`src/rtl/ifb_pkg.sv`:
```
// Shared definitions for the instruction fetch buffer: opcode/funct codes,
// immediate-extension select codes and the stored-entry layout.
// Latency: n/a (definitions only). Backpressure: n/a.
package ifb_pkg;

    // Primary opcodes (inst[31:26])
    localparam logic [5:0] SPECIAL = 6'b000000;
    localparam logic [5:0] ANDI    = 6'b001100;
    localparam logic [5:0] ORI     = 6'b001101;
    localparam logic [5:0] XORI    = 6'b001110;
    localparam logic [5:0] LUI     = 6'b001111;

    // SPECIAL funct codes (inst[5:0]) for the constant shifts
    localparam logic [5:0] SLL     = 6'b000000;
    localparam logic [5:0] SRL     = 6'b000010;
    localparam logic [5:0] SRA     = 6'b000011;

    // Immediate-extension select driven to the immediate extender
    localparam logic [1:0] EXT_SIGN  = 2'b00;
    localparam logic [1:0] EXT_ZERO  = 2'b01;
    localparam logic [1:0] EXT_SHAMT = 2'b10;

    // One buffered fetch: raw pair plus the predecode computed at write time
    typedef struct packed {
        logic [31:0] pc;
        logic [31:0] inst;
        logic [1:0]  ext_sel;
        logic [15:0] imm16;
        logic [4:0]  shamt;
        logic        adel;
    } entry_t;

    localparam int ENTRY_W = $bits(entry_t);

    // Address-error-on-load check for an instruction fetch: word alignment
    function automatic logic pc_misaligned(input logic [31:0] pc);
        return pc[1:0] != 2'b00;
    endfunction

endpackage

```
`src/rtl/ifb_predecode.sv`:
```
// Purely combinational predecode of one instruction word into the fields
// the immediate extender consumes. Latency: 0 cycles. Backpressure: none.
// Ports: inst (in, 32) -> ext_sel (2), imm16 (16), shamt (5).
module ifb_predecode
    import ifb_pkg::*;
(
    input  logic [31:0] inst,
    output logic [1:0]  ext_sel,
    output logic [15:0] imm16,
    output logic [4:0]  shamt
);

    logic [5:0] opcode;
    logic [5:0] funct;
    logic       unused_fields;

    assign opcode = inst[31:26];
    assign funct  = inst[5:0];
    assign imm16  = inst[15:0];
    assign shamt  = inst[10:6];

    // Register specifiers are of no interest to the extender
    assign unused_fields = ^inst[25:16];

    always_comb begin
        ext_sel = EXT_SIGN;
        if (opcode == SPECIAL) begin
            // Only the constant shifts use shamt; variable shifts and the
            // rest of SPECIAL keep the sign-extend default (imm unused there)
            if (funct == SLL || funct == SRL || funct == SRA) begin
                ext_sel = EXT_SHAMT;
            end
        end else if (opcode == ANDI || opcode == ORI ||
                     opcode == XORI || opcode == LUI) begin
            ext_sel = EXT_ZERO;
        end
    end

endmodule

```
`src/rtl/inst_fetch_buffer.sv`:
```
// Instruction fetch buffer: queues {PC, instruction} pairs between AXI fetch
// and decode, predecoding each entry on write. Latency: 1 cycle push-to-valid
// (0 cycles into an empty buffer when IFB_BYPASS_EN is defined).
// Backpressure: in_ready = (count < DEPTH), from registered count only.
//
// Optional macro: IFB_BYPASS_EN - empty-buffer combinational bypass.
// Ports:
//   clk, resetn (sync, active-low), flush (drop all entries and same-cycle push/pop)
//   in_valid/in_ready/in_pc/in_inst        : fetch side
//   out_valid/out_ready/out_pc/out_inst    : decode side head entry
//   out_ext_sel/out_imm16/out_shamt        : predecoded immediate info
//   out_adel                               : head PC not word aligned
module inst_fetch_buffer
    import ifb_pkg::*;
#(
    parameter int DEPTH = 2
) (
    input  logic        clk,
    input  logic        resetn,
    input  logic        flush,
    input  logic        in_valid,
    output logic        in_ready,
    input  logic [31:0] in_pc,
    input  logic [31:0] in_inst,
    output logic        out_valid,
    input  logic        out_ready,
    output logic [31:0] out_pc,
    output logic [31:0] out_inst,
    output logic [1:0]  out_ext_sel,
    output logic [15:0] out_imm16,
    output logic [4:0]  out_shamt,
    output logic        out_adel
);

    localparam int PTR_W = (DEPTH > 1) ? $clog2(DEPTH) : 1;
    localparam int CNT_W = PTR_W + 1;
    localparam logic [CNT_W-1:0] DEPTH_C = CNT_W'(DEPTH);

    entry_t             mem [DEPTH];
    logic [PTR_W-1:0]   head;
    logic [PTR_W-1:0]   tail;
    logic [CNT_W-1:0]   count;

    logic               push;
    logic               pop;
    logic               empty;
    entry_t             wr_entry;
    entry_t             head_entry;

    logic [1:0]         wr_ext_sel;
    logic [15:0]        wr_imm16;
    logic [4:0]         wr_shamt;

    assign empty    = (count == '0);
    assign in_ready = (count < DEPTH_C);

    // Write-path predecode: result is stored alongside the raw pair
    ifb_predecode u_pre_wr (
        .inst    (in_inst),
        .ext_sel (wr_ext_sel),
        .imm16   (wr_imm16),
        .shamt   (wr_shamt)
    );

    always_comb begin
        wr_entry         = '0;
        wr_entry.pc      = in_pc;
        wr_entry.inst    = in_inst;
        wr_entry.ext_sel = wr_ext_sel;
        wr_entry.imm16   = wr_imm16;
        wr_entry.shamt   = wr_shamt;
        wr_entry.adel    = pc_misaligned(in_pc);
    end

`ifdef IFB_BYPASS_EN
    logic   byp_vld;

    // Bypass path gets its own predecode so the write path stays untouched
    // by the output mux; both see the same input word.
    logic [1:0]  byp_ext_sel;
    logic [15:0] byp_imm16;
    logic [4:0]  byp_shamt;
    entry_t      byp_entry;

    ifb_predecode u_pre_byp (
        .inst    (in_inst),
        .ext_sel (byp_ext_sel),
        .imm16   (byp_imm16),
        .shamt   (byp_shamt)
    );

    always_comb begin
        byp_entry         = '0;
        byp_entry.pc      = in_pc;
        byp_entry.inst    = in_inst;
        byp_entry.ext_sel = byp_ext_sel;
        byp_entry.imm16   = byp_imm16;
        byp_entry.shamt   = byp_shamt;
        byp_entry.adel    = pc_misaligned(in_pc);
    end

    assign byp_vld    = empty && in_valid && !flush;
    assign head_entry = byp_vld ? byp_entry : mem[head];
    assign out_valid  = !empty || byp_vld;
    // A bypassed entry that decode takes immediately never touches storage
    assign push       = in_valid && in_ready && !flush && !(byp_vld && out_ready);
`else
    assign head_entry = mem[head];
    assign out_valid  = !empty;
    assign push       = in_valid && in_ready && !flush;
`endif

    // Pop only real stored entries; a consumed bypass entry is not a pop
    assign pop = !empty && out_ready && !flush;

    always_ff @(posedge clk) begin
        if (!resetn) begin
            head  <= '0;
            tail  <= '0;
            count <= '0;
            for (int i = 0; i < DEPTH; i++) begin
                mem[i] <= '0;
            end
        end else if (flush) begin
            // Storage keeps stale contents; only occupancy and pointers reset
            head  <= '0;
            tail  <= '0;
            count <= '0;
        end else begin
            if (push) begin
                mem[tail] <= wr_entry;
                tail      <= tail + PTR_W'(1);
            end
            if (pop) begin
                head <= head + PTR_W'(1);
            end
            case ({push, pop})
                2'b10:   count <= count + CNT_W'(1);
                2'b01:   count <= count - CNT_W'(1);
                default: count <= count;
            endcase
        end
    end

    assign out_pc      = head_entry.pc;
    assign out_inst    = head_entry.inst;
    assign out_ext_sel = head_entry.ext_sel;
    assign out_imm16   = head_entry.imm16;
    assign out_shamt   = head_entry.shamt;
    assign out_adel    = head_entry.adel;

endmodule
```
`config.mk`:
```
export PLATFORM = asap7
export DESIGN_NAME = inst_fetch_buffer
export DESIGN_NICKNAME = d
export VERILOG_FILES = /design/src/rtl/ifb_pkg.sv /design/src/rtl/ifb_predecode.sv /design/src/rtl/inst_fetch_buffer.sv
export SDC_FILE = /design/constraint.sdc
export NUM_CORES = 1
export LEC_CHECK = 0
export BUFFER_PORTS_ARGS = -buffer_cell BUFx2_ASAP7_75t_R
export CAP_MARGIN = 20
export CORE_ASPECT_RATIO = 1.1
export CORE_MARGIN = 2
export CORE_UTILIZATION = 45
export CORNER = TC
export DETAILED_ROUTE_END_ITERATION = 6
export PLACE_DENSITY = 0.83
export SYNTH_ARGS = -nofsm -noshare
export SYNTH_HDL_FRONTEND = slang
export SYNTH_SLANG_ARGS = --single-unit
```
`constraint.sdc`:
```
# times in ps, capacitances in fF
create_clock -name clk -period 230 [get_ports clk]
set_input_delay 11.5 -clock clk [delete_from_list [all_inputs] [get_ports clk]]
set_output_delay 11.5 -clock clk [all_outputs]
set_load 1 [all_outputs]
```
==> results of run 1 <==
## layout by cell type, fill, tap and decap left out, types with 4 or more instances in the layout
cell type  instances
AND3x1            70
AO21x1            37
AO21x2            29
AO32x1            66
BUFx10            20
BUFx12f            9
BUFx2            377
BUFx3             39
BUFx4f             5
BUFx6f            20
DFFHQNx1         138
INVx1            140
NAND2x1           65
NAND2x2            4
OA21x2            70
## power by group
group,switching (W),internal [W]
sequential,0.0000145,0.000750
combinational,0.000114,0.000165
clock,0.000312,0.000508
total,0.000440,0.00142
## through the flow
step | cell area [sq um] | utilization (%) | hold slack (ps) | setup slack [ps] | power [W]
3_3_place_gp | 100 | 51.3 | 36.7 | 11.5 | 0.000972
2_1_floorplan | 89.7 | - | 18.5 | -7.43 | 0.000910
6_report | 129 | 66.2 | 1.21 | -57.0 | 0.00186
4_1_cts | 123 | 63.0 | -48.7 | -54.3 | 0.00184
5_1_grt | 129 | 66.2 | -0.274 | -64.8 | 0.00190
3_5_place_dp | 100 | 51.3 | 37.0 | 8.53 | 0.000973
## state kept, by name, indices dropped and copies added, names as in the netlist, named ones only
register  flops
head          1
mem         134
count         2
tail          1
## cell families (layout without fill, tap and decap cells)
| logic type | Yosys count | count (layout) |
|---|---|---|
| compound gates | 209 | 209 |
| xor+xnor | 1 | 1 |
| buf+inv | 222 | 623 |
| flops | 139 | 139 |
| simple gates | 152 | 152 |
## per-layer routing
metal	part of all wire (%)	vias to the layer above	GRT usage, %
M5	4.6	0	2.57
M6	0	0	0
M7	0	-	0
M3	51	617	18.3
M4	12	131	3.85
M1	-	3164	-
M2	32	4170	16.5
## layout make-up
class | instances | area (sq um)
fillers | 844 | 65.9
flip-flops and latches | 139 | 40.6
repair buffers | 450 | 37.2
multi-input cells | 362 | 36.0
inverters | 141 | 6.18
clock buffers | 25 | 5.39
well taps | 108 | 3.15
clock inverters | 7 | 0.933
## worst reg2reg max path, stage by stage, from the launching register on
cell      delay (ps)
DFFHQNx1          67
NAND2x2           15
OR4x2             63
BUFx3             40
AND3x1            27
AO21x2            25
## worst max-delay path by stage
stage	from	endpoint	slack [ps]	cells after the start
3_5_place_dp	count[1]	mem[1][64]	9	5
6_report	register	out_ext_sel[0]	-57	5
3_3_place_gp	count[1]	mem[1][77]	11	5
4_1_cts	register	out_inst[4]	-54	5
2_1_floorplan	count[1]	mem[1][85]	-7	7
5_1_grt	register	out_inst[4]	-65	5
## what timing repair did
item                                   4_1_cts  5_1_grt
pin swaps                                    0       46
setup buffers                                5        5
endpoints found under the hold margin      139       77
setup endpoints to repair                   89      132
hold buffers                               195       72
gates resized for setup                     43       32
cloned                                       2        9
==> impl_metrics.csv, run 1 <==
group,metric,value,unit
die,die_h,18.8,um
clock_tree,tritoncts,"done",
place,dp_cells,931,
detailed_routing,wl_m2,819,um
setup_path,path_cells,"BUFx6f > BUFx12f > NAND2x1 > OA21x2 > BUFx2",
detailed_routing,antenna_left,0,
detailed_routing,vias_per_cell,6.56,
sta,period_minus_slack,287,ps
sta,finalCritPeriodShare,125,%
power,powerDensity,14400,nW/um^2
sta,setup_violations,131,
clock_tree,clock_path_buffers,2,
synth,synth_flop_cell,"DFFHQNx1",
setup_path,critical_path_required,219,ps
setup_path,critPathArrivalTime,275,ps
grt,globalRouteOverflowTotal,0,
grt,grt_max_degree,135,
sta,clock.fmax,3480,MHz
die,io_pins,159,
place,place.gp.congestion,0.553,
layout,diodes,0,
die,fp.dieArea,328,sq um
setup_path,crit_family,"flip-flops",
setup_path,worst-setup-path-type,"register to output port",
synth,synth_warnings,1,
layout,areaGrowthSynthToFinish,44.2,%
synth,synth_top_area_cell,"DFFHQNx1",
min_path,holdPathEnd,"mem[0][86]",
setup_path,crit_fanout,20,
power,p_leak,139,nW
layout,final_cells,1232,
sta,hold_violations,0,
detailed_routing,route.m4.wl,310,um
grt,grt_pass1_vias,7379,
die,rows,54,
synth,synth_comb_area_leader,"compound AO/OA/AOI/OAI gates",
min_path,whs_path_depth,5,
synth,synth_commonest_cells,"INVx1 (140), DFFHQNx1 (139), AND3x1 (70), OA21x2 (70), NAND2x1 (68)",
sta,fin_tns_setup,-4743,ps
synth,synthDistinctLibCells,32,
setup_path,r2r_cells,5,
synth,synth_compound_area_share,24.6,%
setup_path,r2r_slack,-14,ps
detailed_routing,route.detailed.drc,0,
status,status,"finished, violations left",
clock_tree,cts.sinks,139,
synth,synthSimpleGateAreaFrac,15.1,%
setup_path,r2r-start,"count[1]",
synth,synth_top_area_share,45.2,%
die,die_x,17.5,um
setup_path,cpPeakStageDelay,73,ps
layout,drive_gt1_share,53.5,%
synth,synth-seq-cells,139,
detailed_routing,first_pass_iters,4,
run,drv_cap,0,
setup_path,slowest_stage,"DFFHQNx3",
synth,synth_area,89.7,sq um
synth,synth_cells,723,
synth,yosys-top-cells-area,"DFFHQNx1 (45%), AO32x1 (8.6%), OA21x2 (8.0%)",
sta,tightest_slew,117,ps
synth,synthAdderAreaFrac,0,%
grt,grt.total_usage,8.49,%
clock_tree,root_buffer,"BUFx4",
detailed_routing,wire_per_inst,2.09,um
die,initial_core_util,45.9,%
sta,relSlewSlack,63.4,%
clock_tree,numCtsBuffers,17,
synth,yosysMostFrequentCell,"INVx1",
min_path,hold_start,"in_pc[30]",
clock_tree,clk_pin_slew,15,ps
setup_path,worst-path-buf-inv,3,
die,core,195,sq um
sta,rsz0062_at_grt,"yes",
place,numPortBuffers,158,
layout,nets,1180,
synth,ys_seq_area_share,45.2,%
synth,async_flop_share,0,%
sta,skew,6.40,ps
clock_tree,cts-htree-levels,4,
clock_tree,clk_latency,84,ps
detailed_routing,drt_iter0_markers,253,
detailed_routing,wirelength,2.57,mm
grt,grt_pass1_wl,3.61,mm
power,peakVddDrop,7.12,mV
synth,avgSynthCellArea,0.124,sq um
setup_path,r2r_end,"mem[1][69]",
sta,finalWorstSetupSlack,-57.0,ps
sta,slew_viol_final,0,
min_path,min_path_type,"input pin to register",
status,violations,"setup timing",
detailed_routing,wl_m3,1.32,mm
place,dp_hpwl,1.40,mm
synth,syn-num-nets,792,
synth,synthXorXnorAreaFrac,0.179,%
setup_path,startpoint_type,"register",
setup_path,cp-end-kind,"output port",
detailed_routing,vias,8082,
No activity file was read; power rests on OpenSTA's default activity.
==> inputs of run 2 (changes only) <==
--- a/config.mk
+++ b/config.mk
@@ -9,10 +9,10 @@
 export CAP_MARGIN = 20
 export CORE_ASPECT_RATIO = 1.1
 export CORE_MARGIN = 2
-export CORE_UTILIZATION = 45
+export CORE_UTILIZATION = 28
 export CORNER = TC
 export DETAILED_ROUTE_END_ITERATION = 6
-export PLACE_DENSITY = 0.83
+export PLACE_DENSITY = 0.61
 export SYNTH_ARGS = -nofsm -noshare
 export SYNTH_HDL_FRONTEND = slang
 export SYNTH_SLANG_ARGS = --single-unit
==> impl_metrics.csv, run 2 (same netlist as run 1, synthesis figures left out) <==
group,metric,value,unit
power,p_switching,0.000443,W
grt,grt_pass1_vias,7041,
min_path,holdPathEnd,"count[0]",
setup_path,r2r_slack,-21,ps
grt,m2_usage,12.9,%
sta,period_minus_slack,303,ps
min_path,whs_path_depth,5,
sta,finalWorstSetupSlack,-73.4,ps
status,violations,"setup timing",
detailed_routing,wl_m2,999,um
die,initial_core_util,28.7,%
clock_tree,root_buffer,"BUFx4",
detailed_routing,route.detailed.drc,0,
grt,top_usage_layer,"M2",
detailed_routing,wire_per_inst,2.04,um
setup_path,path_cells,"BUFx12f > BUFx12f > NAND2x2 > OA21x2 > BUFx3",
clock_tree,tritoncts,"done",
place,place.gp.congestion,0.519,
detailed_routing,vias,7959,
power,pwr-share-seq,41.7,%
power,swShare,24.1,%
die,die_h,22.8,um
setup_path,r2r-start,"count[1]",
layout,drive_gt1_share,56.9,%
power,p_leak,148,nW
power,finalPower,0.00184,W
sta,fin_tns_setup,-6700,ps
run,drv_cap,0,
die,io_pins,159,
place,dp_hpwl,1.53,mm
place,dp_cells,961,
clock_tree,clock_path_buffers,2,
clock_tree,numCtsBuffers,17,
sta,relSlewSlack,57.2,%
grt,grt_pass1_wl,3.65,mm
detailed_routing,wirelength,2.61,mm
layout,largest_register_ffs,134,
setup_path,crit_fanout,7,
clock_tree,cts.sinks,139,
min_path,min_path_type,"input pin to register",
grt,m4_usage,1.97,%
clock_tree,clk_latency,84,ps
setup_path,r2r_end,"mem[1][84]",
grt,globalRouteOverflowTotal,0,
setup_path,startpoint_type,"register",
grt,grt_max_degree,67,
setup_path,cpPeakStageDelay,88,ps
setup_path,r2r_cells,7,
sta,clock.fmax,3300,MHz
clock_tree,clk_pin_slew,16,ps
sta,setup_violations,150,
min_path,hold_start,"out_ready",
power,peakVddDrop,5.12,mV
detailed_routing,route.m4.wl,213,um
power,p_int,0.00140,W
setup_path,critPathArrivalTime,292,ps
layout,areaGrowthSynthToFinish,50.2,%
detailed_routing,wl_m3,1.27,mm
grt,gr-usage-m3,11.7,%
die,core,312,sq um
status,status,"finished, violations left",
power,power_frac_comb,15.5,%
detailed_routing,first_pass_iters,3,
power,powerDensity,13700,nW/um^2
layout,largestRegisters,"mem: 134 flops, count: 2 flops",
detailed_routing,drt_iter0_markers,116,
layout,nFillCells,1487,
sta,finalCritPeriodShare,132,%
detailed_routing,vias_per_cell,6.21,
clock_tree,cts-htree-levels,4,
die,die_x,21.1,um
sta,hold_violations,0,
grt,grt.total_usage,5.96,%
sta,skew,4.93,ps
sta,tightest_slew,137,ps
die,fp.dieArea,480,sq um
sta,rsz0062_at_grt,"yes",
setup_path,critical_path_required,219,ps
setup_path,slowest_stage,"DFFHQNx3",
place,numPortBuffers,158,
layout,final_common_cell,"BUFx2",
layout,diodes,0,
detailed_routing,antenna_left,0,
setup_path,cp-end-kind,"output port",
sta,slew_viol_final,0,
die,rows,68,
layout,final_cells,1282,
setup_path,worst-setup-path-type,"register to output port",
layout,largest_register,"mem",
power,clkPwrFrac,42.7,%
layout,final_cell_mix,"BUFx2 (360), INVx1 (140), DFFHQNx1 (138)",
setup_path,crit_top_cell,"BUFx12f",
layout,nets,1202,
run 2: changes by cell type in the layout (fill, tap and decap cells not counted), moves of 2 or more:
cell | before | now
BUFx3 | 39 | 69
NAND2x1 | 65 | 35
NAND2x2 | 4 | 34
BUFx2 | 377 | 360
INVx3 | 2 | 5
BUFx10 | 20 | 22
BUFx6f | 20 | 22
run 2: routing by layer:
layer	vias up	part of all wire [%]
M7	-	0
M6	0	0
M5	0	5.2
M4	117	8.1
M3	444	48
M2	4187	38
M1	3211	-
run 2: how the worst max path moves through the flow:
stage / startpoint / endpoint / slack (ps) / cells after the start
2_1_floorplan: count[1] / mem[1][85] / -7 / 7
3_3_place_gp: count[1] / mem[1][62] / 9 / 5
3_5_place_dp: count[1] / mem[1][85] / 7 / 5
4_1_cts: register / out_imm16[15] / -70 / 4
5_1_grt: register / out_imm16[3] / -84 / 5
6_report: register / out_imm16[3] / -73 / 5
run 2: per-stage QoR:
stage | util, % | setup WS [ps] | area [sq um] | hold slack (ps)
2_1_floorplan | - | -7.43 | 89.7 | 18.5
3_3_place_gp | 32.5 | 8.53 | 101 | 36.7
3_5_place_dp | 32.5 | 7.37 | 101 | 37.0
4_1_cts | 39.5 | -69.9 | 123 | -49.9
5_1_grt | 43.1 | -83.5 | 135 | -1.20
6_report | 43.1 | -73.4 | 135 | 3.89
run 2: power by group through the flow:
stage	clock network, W	logic (W)	registers [W]
floorplan	0	0.000123	0.000786
global placement	0	0.000190	0.000787
detailed placement	0	0.000190	0.000787
CTS	0.000796	0.000251	0.000764
global route	0.000820	0.000302	0.000767
finish	0.000786	0.000286	0.000767
run 2: area by class of cell:
class | instances | area [sq um] | share of cell area, %
Inverter | 141 | 6.18 | 4.59
Sequential cell | 139 | 40.6 | 30.1
Multi-Input combinational cell | 363 | 37.8 | 28.1
Clock buffer | 23 | 4.97 | 3.69
Timing Repair Buffer | 471 | 40.2 | 29.8
Tap cell | 136 | 3.97 | 2.94
Clock inverter | 9 | 1.02 | 0.758
run 2: critical path: cells and delay by family, from the launching register on:
kind | cells | cell delay (ps)
buf+inv | 3 | 74
simple gates | 1 | 12
flops | 1 | 88
compound gates | 1 | 25
run 2: what timing repair did:
item                                    CTS  global route
endpoints found under the hold margin   139            60
pin swaps                                 0            21
gates resized for setup                  17           119
gates cloned                              0            17
hold buffers                            201            56
endpoints found under the setup margin   89           176
setup buffers                             3            12
